$ cat config.mk
export PLATFORM = ihp-sg13g2
export DESIGN_NAME = dram_read_arbiter
export DESIGN_NICKNAME = d
export VERILOG_FILES = /design/src/rtl/dram_arb_pkg.sv /design/src/rtl/rr_priority_select.sv /design/src/rtl/dram_read_arbiter.sv
export SDC_FILE = /design/constraint.sdc
export NUM_CORES = 1
export LEC_CHECK = 0
export BUFFER_PORTS_ARGS = -buffer_cell sg13g2_buf_2
export CORE_UTILIZATION = 47
export CTS_CLUSTER_SIZE = 8
export DETAILED_ROUTE_END_ITERATION = 6
export HOLD_SLACK_MARGIN = 0.06
export PLACE_DENSITY = 0.83
export SYNTH_ARGS = -nofsm -noshare
export SYNTH_HDL_FRONTEND = slang
export SYNTH_SLANG_ARGS = --single-unit
$ cat constraint.sdc
create_clock -name clk -period 1.6 [get_ports clk]
set_input_delay 0.16 -clock clk [delete_from_list [all_inputs] [get_ports clk]]
set_output_delay 0.16 -clock clk [all_outputs]
set_load 0.01 [all_outputs]
$ cat src/rtl/dram_arb_pkg.sv
`default_nettype none
// ============================================================================
// Module   : dram_arb_pkg
// Purpose  : Shared types and constants for the DRAM read-address arbiter.
// Revision : 1.0 - initial release
// ============================================================================
package dram_arb_pkg;

  localparam int DEF_ADDR_W     = 24;
  localparam int DEF_PERIOD_W   = 14;
  localparam int DEFAULT_PERIOD = 2272;

  typedef enum logic [1:0] {
    IDLE     = 2'd0,
    SWEEP    = 2'd1,
    THROTTLE = 2'd2
  } arb_state_t;

  typedef struct packed {
    logic [1:0]              pad;
    logic [DEF_PERIOD_W-1:0] period;
    logic [DEF_ADDR_W-1:0]   addr;
  } fifo_word_t;

  localparam int DATA_W = $bits(fifo_word_t);

  // Saturating increment used by the optional statistics counters
  function automatic logic [31:0] sat_inc(input logic [31:0] v, input logic en);
    return (en && !(&v)) ? v + 32'd1 : v;
  endfunction

endpackage
`default_nettype wire

$ cat src/rtl/rr_priority_select.sv
`default_nettype none
// ============================================================================
// Module   : rr_priority_select
// Purpose  : Finds the lowest valid index at or above a base pointer and
//            reports whether nothing valid lies above that choice.
// Revision : 1.0 - initial release
// ============================================================================
module rr_priority_select #(
  parameter int N     = 8,
  parameter int PTR_W = 3
) (
  input  logic [N-1:0]     valid,
  input  logic [PTR_W-1:0] base,
  output logic [PTR_W-1:0] sel,
  output logic             found,
  output logic             last
);

  // Lowest qualifying index wins; last looks at everything above the winner
  always_comb begin
    sel   = '0;
    found = 1'b0;
    last  = 1'b1;
    for (int i = N - 1; i >= 0; i--) begin
      if (valid[i] && (i >= int'(base))) begin
        sel   = PTR_W'(i);
        found = 1'b1;
      end
    end
    for (int j = 0; j < N; j++) begin
      if (valid[j] && (j > int'(sel))) last = 1'b0;
    end
  end

endmodule
`default_nettype wire

$ cat src/rtl/dram_read_arbiter.sv
`default_nettype none
// ============================================================================
// Module   : dram_read_arbiter
// Purpose  : Handshake-driven sweep scheduler feeding DRAM read addresses from
//            the instrument voices into the CDC read-address FIFO.
//            Optional statistics counters: define DRAM_ARB_STATS_EN.
// Revision : 1.0 - initial release
// ============================================================================
module dram_read_arbiter
  import dram_arb_pkg::*;
#(
  parameter int INSTRUMENT_COUNT = 8,
  parameter int ADDR_W           = DEF_ADDR_W,
  parameter int PERIOD_W         = DEF_PERIOD_W
) (
  input  logic                                    clk,
  input  logic                                    rst_n,
  input  logic [INSTRUMENT_COUNT-1:0][ADDR_W-1:0] req_addr,
  input  logic [INSTRUMENT_COUNT-1:0]             req_valid,
  output logic [INSTRUMENT_COUNT-1:0]             req_ready,
  input  logic [PERIOD_W-1:0]                     sample_period,
  output logic                                    m_axis_tvalid,
  input  logic                                    m_axis_tready,
  output logic [DATA_W-1:0]                       m_axis_tdata,
  output logic                                    m_axis_tlast,
  input  logic                                    fifo_prog_full,
`ifdef DRAM_ARB_STATS_EN
  output logic [31:0]                             stat_grants,
  output logic [31:0]                             stat_throttle_cycles,
`endif
  output logic                                    sweep_active
);

  localparam int PTR_W = (INSTRUMENT_COUNT > 1) ? $clog2(INSTRUMENT_COUNT) : 1;

  arb_state_t          state_q, state_d, ret_q, ret_d;
  logic [PTR_W-1:0]    ptr_q, ptr_d, sel;
  logic [PERIOD_W-1:0] period_hold_q, period_hold_d, period_src;
  logic                tvalid_q, tvalid_d, tlast_q, tlast_d;
  fifo_word_t          tdata_q, tdata_d;
  logic                found, last, slot_free, can_grant, grant;

  rr_priority_select #(
    .N     (INSTRUMENT_COUNT),
    .PTR_W (PTR_W)
  ) u_sel (
    .valid (req_valid),
    .base  (ptr_q),
    .sel   (sel),
    .found (found),
    .last  (last)
  );

  assign slot_free = !tvalid_q || m_axis_tready;
  assign can_grant = slot_free && !fifo_prog_full;

  // State register
  always_ff @(posedge clk or negedge rst_n) begin
    if (!rst_n) begin
      state_q <= IDLE;
      ret_q   <= IDLE;
    end else begin
      state_q <= state_d;
      ret_q   <= ret_d;
    end
  end

  // Next-state: throttle remembers where to resume, a grant ends the sweep on last
  always_comb begin
    state_d = state_q;
    ret_d   = ret_q;
    unique case (state_q)
      IDLE, SWEEP: begin
        if (!found) begin
          state_d = IDLE;
        end else if (fifo_prog_full) begin
          state_d = THROTTLE;
          ret_d   = state_q;
        end else if (grant) begin
          state_d = last ? IDLE : SWEEP;
        end
      end
      THROTTLE: if (!fifo_prog_full) state_d = ret_q;
      default:  state_d = IDLE;
    endcase
  end

  // Outputs: one-hot grant and the beat that will be registered at the edge
  always_comb begin
    grant         = rst_n && (state_q != THROTTLE) && found && can_grant;
    req_ready     = '0;
    period_src    = (state_q == IDLE) ? sample_period : period_hold_q;
    ptr_d         = ptr_q;
    period_hold_d = period_hold_q;
    tvalid_d      = tvalid_q && !m_axis_tready;
    tlast_d       = tlast_q;
    tdata_d       = tdata_q;
    if (state_q == SWEEP && !found) ptr_d = '0;
    if (grant) begin
      req_ready[sel] = 1'b1;
      if (state_q == IDLE) period_hold_d = sample_period;
      tvalid_d       = 1'b1;
      tlast_d        = last;
      tdata_d.pad    = 2'b00;
      tdata_d.period = period_src;
      tdata_d.addr   = req_addr[sel];
      ptr_d          = last ? '0 : sel + 1'b1;
    end
  end

  // Datapath registers; reset drops any beat held for the FIFO
  always_ff @(posedge clk or negedge rst_n) begin
    if (!rst_n) begin
      ptr_q         <= '0;
      period_hold_q <= PERIOD_W'(DEFAULT_PERIOD);
      tvalid_q      <= 1'b0;
      tlast_q       <= 1'b0;
      tdata_q       <= '0;
    end else begin
      ptr_q         <= ptr_d;
      period_hold_q <= period_hold_d;
      tvalid_q      <= tvalid_d;
      tlast_q       <= tlast_d;
      tdata_q       <= tdata_d;
    end
  end

  assign m_axis_tvalid = tvalid_q;
  assign m_axis_tdata  = tdata_q;
  assign m_axis_tlast  = tlast_q;
  assign sweep_active  = (state_q != IDLE);

`ifdef DRAM_ARB_STATS_EN
  logic [31:0] stat_grants_q, stat_grants_d, stat_thr_q, stat_thr_d;

  // Saturating event counters
  always_comb begin
    stat_grants_d = sat_inc(stat_grants_q, grant);
    stat_thr_d    = sat_inc(stat_thr_q, state_q == THROTTLE);
  end

  // Counter registers
  always_ff @(posedge clk or negedge rst_n) begin
    if (!rst_n) begin
      stat_grants_q <= '0;
      stat_thr_q    <= '0;
    end else begin
      stat_grants_q <= stat_grants_d;
      stat_thr_q    <= stat_thr_d;
    end
  end

  assign stat_grants          = stat_grants_q;
  assign stat_throttle_cycles = stat_thr_q;
`endif

endmodule
`default_nettype wire

==> results of run 1 <==
==> layer usage <==
layer	routed length (um)	global-route usage (%)	up-vias
Metal3	11100	19.0	253
Metal2	13000	30.8	2340
Metal5	27	0	-
Metal1	-	-	2393
Metal4	1480	0	6
==> through the flow <==
stage	power, uW	utilization [%]	setup WS [ps]
4_1_cts	7710	67.8	-36.5
3_3_place_gp	6900	65.5	-7.40
5_1_grt	9010	72.6	-171
6_report	8610	72.6	-91.2
3_5_place_dp	7040	65.5	-99.9
2_1_floorplan	5830	-	120
==> worst max path at each step <==
stage,slack [ps],from,to
floorplan,120,ptr_q[0],m_axis_tdata[10]
detailed placement,-100,ptr_q[2],m_axis_tdata[23]
global route,-170,ptr_q[2],m_axis_tdata[22]
global placement,-7,ptr_q[0],m_axis_tdata[11]
CTS,-40,ptr_q[1],req_ready[5]
finish,-90,ptr_q[2],m_axis_tdata[1]
==> repair_timing <==
item	CTS	global route
cloned	0	0
pin swaps	26	46
hold buffers	1	0
setup buffers	8	39
endpoints found under the hold margin	1	0
endpoints found under the setup margin	40	49
resized for setup	24	54
==> Yosys cell counts (5+ instances only) <==
library cell / number / area [um^2]
buf_1: 23 / 167
nor3_1: 5 / 45.4
a21oi_1: 63 / 572
mux2_1: 29 / 526
a221oi_1: 26 / 377
buf_8: 9 / 212
buf_2: 5 / 45.4
nor2_1: 41 / 298
o21ai_1: 21 / 191
dfrbpq_1: 51 / 2500
nand2_1: 38 / 276
nand3_1: 27 / 245
mux2_2: 7 / 140
nor2b_1: 12 / 109
inv_1: 8 / 43.5
mux4_1: 24 / 914
buf_4: 11 / 160
==> worst max-delay path: cells and delay by family, from the launching register on <==
kind | cells | cell delay (ps)
multiplexers | 1 | 160
AO/OA/AOI/OAI | 4 | 450
buffers and inverters | 4 | 350
AND/OR/NAND/NOR | 3 | 390
flip-flops | 1 | 220
==> layout make-up <==
class                           count  area share [%]
Clock buffer                        9            1.19
Clock inverter                      5           0.247
Inverter                            8           0.511
Multi-Input combinational cell    329            38.1
Tie cell                            2           0.132
Sequential cell                    51            22.7
Timing Repair Buffer              397            37.1
==> layout by cell type, fill, tap and decap left out, types with 12 or more instances in the layout <==
| master | instances |
|---|---|
| buf_2 | 293 |
| buf_1 | 76 |
| a21oi_1 | 61 |
| dfrbpq_1 | 48 |
| nor2_1 | 40 |
| nand2_1 | 36 |
| mux2_1 | 29 |
| nand3_1 | 27 |
| a221oi_1 | 26 |
| mux4_1 | 24 |
| o21ai_1 | 21 |
| buf_8 | 17 |
| inv_1 | 12 |
==> sequential cells by signal, indices dropped and copies added (netlist names) <==
name           flops
ptr_q              3
m_axis_tvalid      1
state_q            2
m_axis_tdata      28
ret_q              2
m_axis_tlast       1
period_hold_q     14
==> power by group <==
part / total, uW / internal, uW / switching, uW
sequential: 2730 / 2510 / 224
clock: 514 / 217 / 296
combinational: 5370 / 3100 / 2270
total: 8610 / 5820 / 2790
==> logic make-up (layout without fill, tap and decap cells) <==
kind of cell | Yosys count | after routing | synth area share (%)
buffers and inverters | 61 | 419 | 11.1
other | 1 | 2 | 0.0978
and+or+nand+nor | 151 | 151 | 17.2
AOI/OAI and AO/OA | 118 | 118 | 16.7
DFF | 51 | 51 | 33.7
muxes | 60 | 60 | 21.3
==> impl_metrics.csv, run 1 <==
group,metric,value,unit
placement,dp_cells,740,
synth,avgSynthCellArea,16.8,um^2
clock_network,clock_latency,230,ps
worst_setup_path,r2r_end,"m_axis_tdata[1]",
route,routed_wirelength,25600,um
route,antenna_left,0,
flow_run,cap_violations,0,
synth,netlist_instances,442,
global_route,overflow,0,
synth,yosys.cell_types.count,34,
placement,hpwl,20700,um
synth,syn_area,7420,um^2
floorplanning,die_w,161,um
synth,synth-seq-cells,51,
layout,diodes,0,
sta,tightest_slew,242,ps
clock_network,root_buffer,"buf_4",
global_route,track_usage,12.1,%
layout,fillers,681,
global_route,grt_pass1_vias,4783,
run_status,status,"finished with violations",
run_status,violations,"setup timing",
placement,placed_area,9930,um^2
floorplanning,tap_cells,0,
floorplanning,start_util,49.0,%
route,drt_iter0_drc,398,
clock_network,cts_tree,"done",
floorplanning,core_area,15200,um^2
sta,layout_setup_ws,-91.2,ps
route,vias,4992,
floorplanning,num_rows,32,
sta,fmax,591,MHz
synth,ys_warn_count,1,
worst_setup_path,critPathLaunchType,"flop",
placement,portBuffers,266,
sta,relSlewSlack,90.4,%
worst_setup_path,r2r_setup_slack,-90,ps
floorplanning,dieArea,25800,um^2
worst_setup_path,worst-r2r-cell-count,12,
global_route,antenna_found_initial,0,
sta,fanout_violations,0,
worst_setup_path,cp.required,1710,ps
layout,syn_to_final_growth,48.4,%
sta,hold_viol,0,
worst_setup_path,path_class,"reg -> reg",
clock_network,cts_max_path_buffers,2,
floorplanning,die_h,161,um
sta,tns,-680,ps
worst_setup_path,critPathSlowestCell,"dfrbpq_2",
clock_network,cts_made_buffers,9,
clock_network,cts.reportedPaths.clkPinSlew,50,ps
worst_setup_path,reg2reg_from,"ptr_q[2]",
route,dr.pass1.iters,4,
hold_path,whs_endpoint,"period_hold_q[6]",
worst_setup_path,crit_fanout,8,
worst_setup_path,slowest_delay,220,ps
worst_setup_path,cp.arrival,1800,ps
power_and_ir_drop,irDropWorstVdd,11400,uV
route,via_per_inst,6.23,
global_route,grt_max_degree,9,
layout,regArea,2500,um^2
route,routedWlPerCell,31.9,um
worst_setup_path,end_kind,"flop",
hold_path,hold_depth,2,
sta,setup_viol,21,
layout,finalNonFillerCells,801,
synth,synth-main-ff-cell,"dfrbpq_1",
worst_setup_path,crit_top_cell,"buf_16",
sta,skew,4.79,ps
sta,min_period,1690,ps
hold_path,hold_path_class,"in -> reg",
sta,whs,83.5,ps
clock_network,htreeDepth,3,
global_route,grt_pass1_wl,35400,um
sta,fin_crit_sh,106,%
power_and_ir_drop,leakagePower,0.358,uW
layout,multi_input_area,4190,um^2
hold_path,worstHoldStart,"sample_period[6]",
power_and_ir_drop,p_per_area,782,nW/um^2
layout,fin_area,11000,um^2
floorplanning,io_pins,269,
clock_network,cts_sinks,51,
layout,num-nets-final,1016,
sta,rsz0062_at_grt,"yes",
layout,drive_gt1_share,45.8,%
synth,synth-seq-area-share,33.7,%
worst_setup_path,critical_path.cell_chain,"buf_2, nor2_2, nor2b_2, a22oi_1, o21ai_1, and2_2, buf_8, buf_16, buf_16, mux2_1, a221oi_1, a21oi_1",
route,remaining_drc_errors,0,
placement,place.gp.congestion,0.620,
sta,drv_slew,0,
(Power assumes the default switching activity.)
==> run 2, diff against run 1 <==
--- a/config.mk
+++ b/config.mk
@@ -5,7 +5,7 @@
 export SDC_FILE = /design/constraint.sdc
 export NUM_CORES = 1
 export LEC_CHECK = 0
-export BUFFER_PORTS_ARGS = -buffer_cell sg13g2_buf_2
+export BUFFER_PORTS_ARGS = -buffer_cell sg13g2_buf_1
 export CORE_UTILIZATION = 47
 export CTS_CLUSTER_SIZE = 8
 export DETAILED_ROUTE_END_ITERATION = 6
==> run 2 against run 1 <==
The run still ends with setup timing unresolved. Final area fell by 6.2%. Routed wire length down 1.6%. Final cell count down 1.6%. Die area did not move. Via count shrank 1.8%. Non-clock buffer count fell by 13. Count of clock-buffer cells in the layout stayed put. Combinational power is 7.1% lower. Critical endpoint is now req_ready[5]. Largest power group unchanged. Highest routed layer is now Metal4.
==> impl_metrics.csv, run 2 (same netlist as run 1, synthesis figures left out) <==
group,metric,value,unit
route,routed-wl-metal3,11100,um
sta,tns,-580,ps
worst_setup_path,slowest_delay,240,ps
power_and_ir_drop,leakagePower,0.374,uW
placement,dp_cells,735,
route,antenna_left,0,
sta,drv_slew,0,
clock_network,root_buffer,"buf_4",
sta,fmax,587,MHz
clock_network,cts_tree,"done",
route,drt_iter0_drc,447,
flow_run,cap_violations,0,
placement,portBuffers,266,
route,remaining_drc_errors,0,
worst_setup_path,worst-r2r-cell-count,10,
sta,tightest_slew,242,ps
sta,skew,7.64,ps
floorplanning,tap_cells,0,
worst_setup_path,critPathLaunchType,"flop",
worst_setup_path,cp.depth,9,
hold_path,hold_depth,2,
sta,hold_viol,0,
layout,diodes,0,
sta,relSlewSlack,90.3,%
sta,rsz0062_at_grt,"yes",
route,wl_metal4,1580,um
worst_setup_path,end_kind,"output pin",
global_route,grt_pass1_wl,34900,um
power_and_ir_drop,irDropWorstVdd,18400,uV
sta,min_period,1700,ps
power_and_ir_drop,p_per_area,797,nW/um^2
route,dr.pass1.iters,4,
global_route,track_usage,12.0,%
route,routed_wirelength,25200,um
worst_setup_path,cp_num_buf_inv,4,
worst_setup_path,critPathSlowestCell,"dfrbpq_2",
global_route,antenna_found_initial,0,
floorplanning,start_util,49.0,%
placement,hpwl,20500,um
sta,fin_crit_sh,106,%
floorplanning,die_w,161,um
layout,syn_to_final_growth,39.1,%
route,wl_metal2,12500,um
floorplanning,dieArea,25800,um^2
run_status,status,"finished with violations",
layout,drive_gt1_share,12.1,%
worst_setup_path,timing.critical_path.max_delay_family,"buffers and inverters",
floorplanning,core_area,15200,um^2
clock_network,cts_sinks,51,
layout,layout_common_cells,"334 x buf_1, 62 x a21oi_1, 48 x dfrbpq_1, 40 x nor2_1, 38 x nand2_1",
run_status,violations,"setup timing",
layout,mostFrequentLayoutCell,"buf_1",
sta,setup_viol,21,
floorplanning,num_rows,32,
worst_setup_path,path_class,"reg -> out",
global_route,grt_max_degree,9,
layout,finalNonFillerCells,788,
layout,largest_register_ffs,28,
clock_network,clock_latency,230,ps
sta,fanout_violations,0,
clock_network,cts_max_path_buffers,2,
worst_setup_path,critical_path.cell_chain,"nand3_1, buf_2, a21o_1, a22oi_1, nor2_2, buf_8, buf_16, nor4_2, buf_2",
worst_setup_path,cp.arrival,1540,ps
clock_network,htreeDepth,3,
worst_setup_path,cp.required,1440,ps
clock_network,cts.reportedPaths.clkPinSlew,60,ps
route,vias,4902,
clock_network,cts_made_buffers,9,
placement,dpl_worst_slack,-32.6,ps
floorplanning,die_h,161,um
layout,fin_util,68.1,%
floorplanning,io_pins,269,
hold_path,hold_path_class,"in -> reg",
global_route,overflow,0,
route,routedWlPerCell,31.9,um
worst_setup_path,crit_fanout,5,
worst_setup_path,crit_top_cell,"buf_2",
global_route,grt_pass1_vias,4761,
clock_network,holdBufCountCts,0,
route,via_per_inst,6.22,
layout,num-nets-final,1003,
placement,place.gp.congestion,0.641,
sta,layout_setup_ws,-104,ps
## run 2: changes by cell type in the layout (fill, tap and decap cells not counted), moves of 4 or more
cell | previous run | this run
buf_8 | 17 | 10
buf_2 | 293 | 26
buf_4 | 9 | 13
buf_1 | 76 | 334
## run 2: worst paths after layout
path | startpoint | endpoint | slack, ps
setup / recovery | ptr_q[2] | req_ready[5] | -100
hold / removal | fifo_prog_full | state_q[0] | 80
setup reg to reg | ptr_q[2] | m_axis_tdata[18] | -60
hold reg to reg | ret_q[1] | ret_q[1] | 300
max in group asynchronous | rst_n | m_axis_tdata[22] | 610
min in group asynchronous | rst_n | m_axis_tdata[35] | 190
## run 2: report_power, final
group          internal (uW)  switching [uW]
clock network            217             294
logic                   2790            2190
registers               2510             222
total                   5520            2710
## run 2: final cells by class
type                       count  area [um^2]
fill                         754         4830
clock buffer                   9          131
multi-input combinational    329         4180
tie                            2         14.5
inverter                       8         59.9
clock inverter                 5         27.2
sequential                    51         2500
timing repair buffer         384         3410
## run 2: per-layer routing
layer   vias to the layer above  global-route usage (%)  part of all wire [%]
Metal4                        0                   0.333                   6.3
Metal5                        -                       0                     0
Metal1                     2373                       -                     -
Metal3                      258                    19.3                    44
Metal2                     2271                    29.5                    50
## run 2: repair_timing
action,4_1_cts,5_1_grt
endpoints found under the hold margin,0,0
setup endpoints to repair,28,39
setup buffers,9,35
resized for setup,28,46
pin swaps,7,47
## run 2: stage by stage
stage          hold slack, ps  power, uW  cell area (um^2)
2_1_floorplan             216       5830              7430
3_3_place_gp              266       6580              9300
3_5_place_dp              279       6730              9320
4_1_cts                  67.9       7500              9720
5_1_grt                  70.6       8650             10300
6_report                 76.6       8230             10300
==> run 3, diff against run 2 <==
==> constraint.sdc (replaced) <==
create_clock -name clk -period 1.6 [get_ports clk]
set_input_delay 0.24 -clock clk [delete_from_list [all_inputs] [get_ports clk]]
set_output_delay 0.24 -clock clk [all_outputs]
set_load 0.01 [all_outputs]
==> run 3 against run 2 <==
Die area stayed put. Sequential power hardly changed. Clock skew is 0.51 ps lower. Largest cell class unchanged. Sequential share of layout area is 0.51 points higher. Critical path depth is 1 lower. Core utilization is 1.4 points lower. First-iteration DRC count is 2.0% lower. Flip-flop and latch count stayed put. The run still ends with setup timing unresolved. Total power is 2.1% lower.
==> impl_metrics.csv, run 3 (same netlist as run 1, synthesis figures left out) <==
group,metric,value,unit
run_status,status,"finished with violations",
run_status,violations,"setup timing",
clock_network,cts_tree,"done",
route,routed-wl-metal3,10900,um
worst_setup_path,startpoint,"ptr_q[1]",
power_and_ir_drop,p_seq_share,34.0,%
layout,mostFrequentLayoutCell,"buf_1",
placement,portBuffers,266,
layout,largest_register_ffs,28,
worst_setup_path,crit_fanout,8,
worst_setup_path,cp.required,1360,ps
sta,drv_slew,0,
sta,layout_setup_ws,-40.0,ps
floorplanning,tap_cells,0,
worst_setup_path,end_kind,"output pin",
sta,fmax,610,MHz
worst_setup_path,critPathSlowestCell,"dfrbpq_2",
route,remaining_drc_errors,0,
route,routedWlPerCell,32.3,um
clock_network,cts_max_path_buffers,2,
layout,fillers,746,
power_and_ir_drop,p_total,8050,uW
placement,dp_cells,741,
worst_setup_path,cp.arrival,1400,ps
floorplanning,dieArea,25800,um^2
global_route,antenna_found_initial,0,
sta,fin_crit_sh,102,%
power_and_ir_drop,p_per_area,796,nW/um^2
worst_setup_path,reg2reg_from,"ptr_q[0]",
route,antenna_left,0,
sta,setup_viol,5,
placement,hpwl,20900,um
power_and_ir_drop,sw_frac_of_total,33.2,%
worst_setup_path,critical_path.cell_chain,"nand3_1, buf_1, a21o_1, a22oi_1, nor2_2, buf_8, nor4_2, buf_2",
sta,fanout_violations,0,
power_and_ir_drop,irDropWorstVdd,13800,uV
clock_network,cts.reportedPaths.clkPinSlew,50,ps
global_route,grt_max_degree,9,
hold_path,worstHoldStart,"fifo_prog_full",
layout,num-nets-final,986,
power_and_ir_drop,switching_power,2670,uW
clock_network,root_buffer,"buf_4",
floorplanning,start_util,49.0,%
worst_setup_path,path_class,"reg -> out",
floorplanning,core_area,15200,um^2
layout,syn_to_final_growth,36.3,%
clock_network,holdBufCountCts,0,
clock_network,clock_latency,240,ps
sta,hold_viol,0,
power_and_ir_drop,p_int,5380,uW
route,drt_iter0_drc,438,
route,wl_metal4,1680,um
hold_path,hold_path_class,"in -> reg",
floorplanning,io_pins,269,
layout,finalNonFillerCells,771,
layout,layout_common_cells,"312 x buf_1, 62 x a21oi_1, 47 x dfrbpq_1, 40 x nor2_1, 38 x nand2_1",
global_route,overflow,0,
route,via_per_inst,6.26,
clock_network,cts_sinks,51,
layout,diodes,0,
worst_setup_path,slowest_delay,240,ps
floorplanning,die_h,161,um
route,dr.pass1.iters,5,
worst_setup_path,critPathLaunchType,"flop",
route,vias,4825,
global_route,track_usage,12.2,%
placement,dpl_worst_slack,-19.0,ps
power_and_ir_drop,pwr-share-clk,6.4,%
floorplanning,die_w,161,um
sta,min_period,1640,ps
sta,tns,-118,ps
sta,whs,154,ps
sta,rsz0062_at_grt,"yes",
sta,relSlewSlack,90.4,%
clock_network,cts_made_buffers,9,
sta,tightest_slew,241,ps
flow_run,cap_violations,0,
power_and_ir_drop,leakagePower,0.388,uW
sta,skew,7.12,ps
placement,place.gp.congestion,0.625,
power_and_ir_drop,pwr-share-comb,59.6,%
route,wl_metal2,12300,um
layout,drive_gt1_share,12.6,%
global_route,grt_pass1_vias,4778,
floorplanning,num_rows,32,
clock_network,htreeDepth,3,
global_route,grt_pass1_wl,35300,um
route,routed_wirelength,24900,um
run 3: changes by cell type in the layout (fill, tap and decap cells not counted), sizes merged:
cell / previous run / this run
buf: 393 / 376
run 3: worst max-delay path, delay by kind of cell (launching register included):
kind	cells	cell delay, ps
simple gates	3	340
buf+inv	3	320
compound gates	2	250
flops	1	240
run 3: power by group through the flow:
stage,Sequential [uW],Combinational (uW),Clock [uW]
final,2740,4800,514
after global routing,2770,5130,578
after CTS,2730,4320,526
after detailed placement,2750,4150,0
after global placement,2710,4020,0
after floorplan,2760,3070,0
run 3: final timing paths:
kind,cells past startpoint,slack [ps],endpoint
max in group asynchronous,5,410,m_axis_tdata[6]
max reg2reg,10,0,m_axis_tdata[10]
min,2,150,state_q[0]
min in group asynchronous,2,430,ptr_q[0]
min reg2reg,1,290,ret_q[1]
max,8,-40,req_ready[5]
run 3: area by class of cell:
| cell class | count | area, um^2 | area share (%) |
|---|---|---|---|
| clock buffer | 9 | 131 | 1.29 |
| clock inverter | 5 | 27.2 | 0.269 |
| inverter | 8 | 47.2 | 0.466 |
| multi-input combinational | 329 | 4160 | 41.1 |
| sequential | 51 | 2510 | 24.8 |
| tie | 2 | 14.5 | 0.143 |
| timing repair buffer | 367 | 3230 | 31.9 |
run 3: metrics by stage:
stage | util [%] | area (um^2)
5_1_grt | 66.8 | 10100
2_1_floorplan | - | 7430
4_1_cts | 64.6 | 9790
3_5_place_dp | 62.4 | 9460
3_3_place_gp | 62.4 | 9450
6_report | 66.8 | 10100
run 3: repair_timing:
action,CTS,global route
endpoints found under the setup margin,19,39
pin swaps,7,45
resized for setup,22,42
setup buffers,8,8
run 3: metal layers:
layer   up-vias  track usage (%)  share of wire (%)
Metal1     2326                -                  -
Metal2     2266             31.2                 50
Metal3      233             18.8                 44
Metal4        0            0.333                6.7
Metal5        -                0                  0
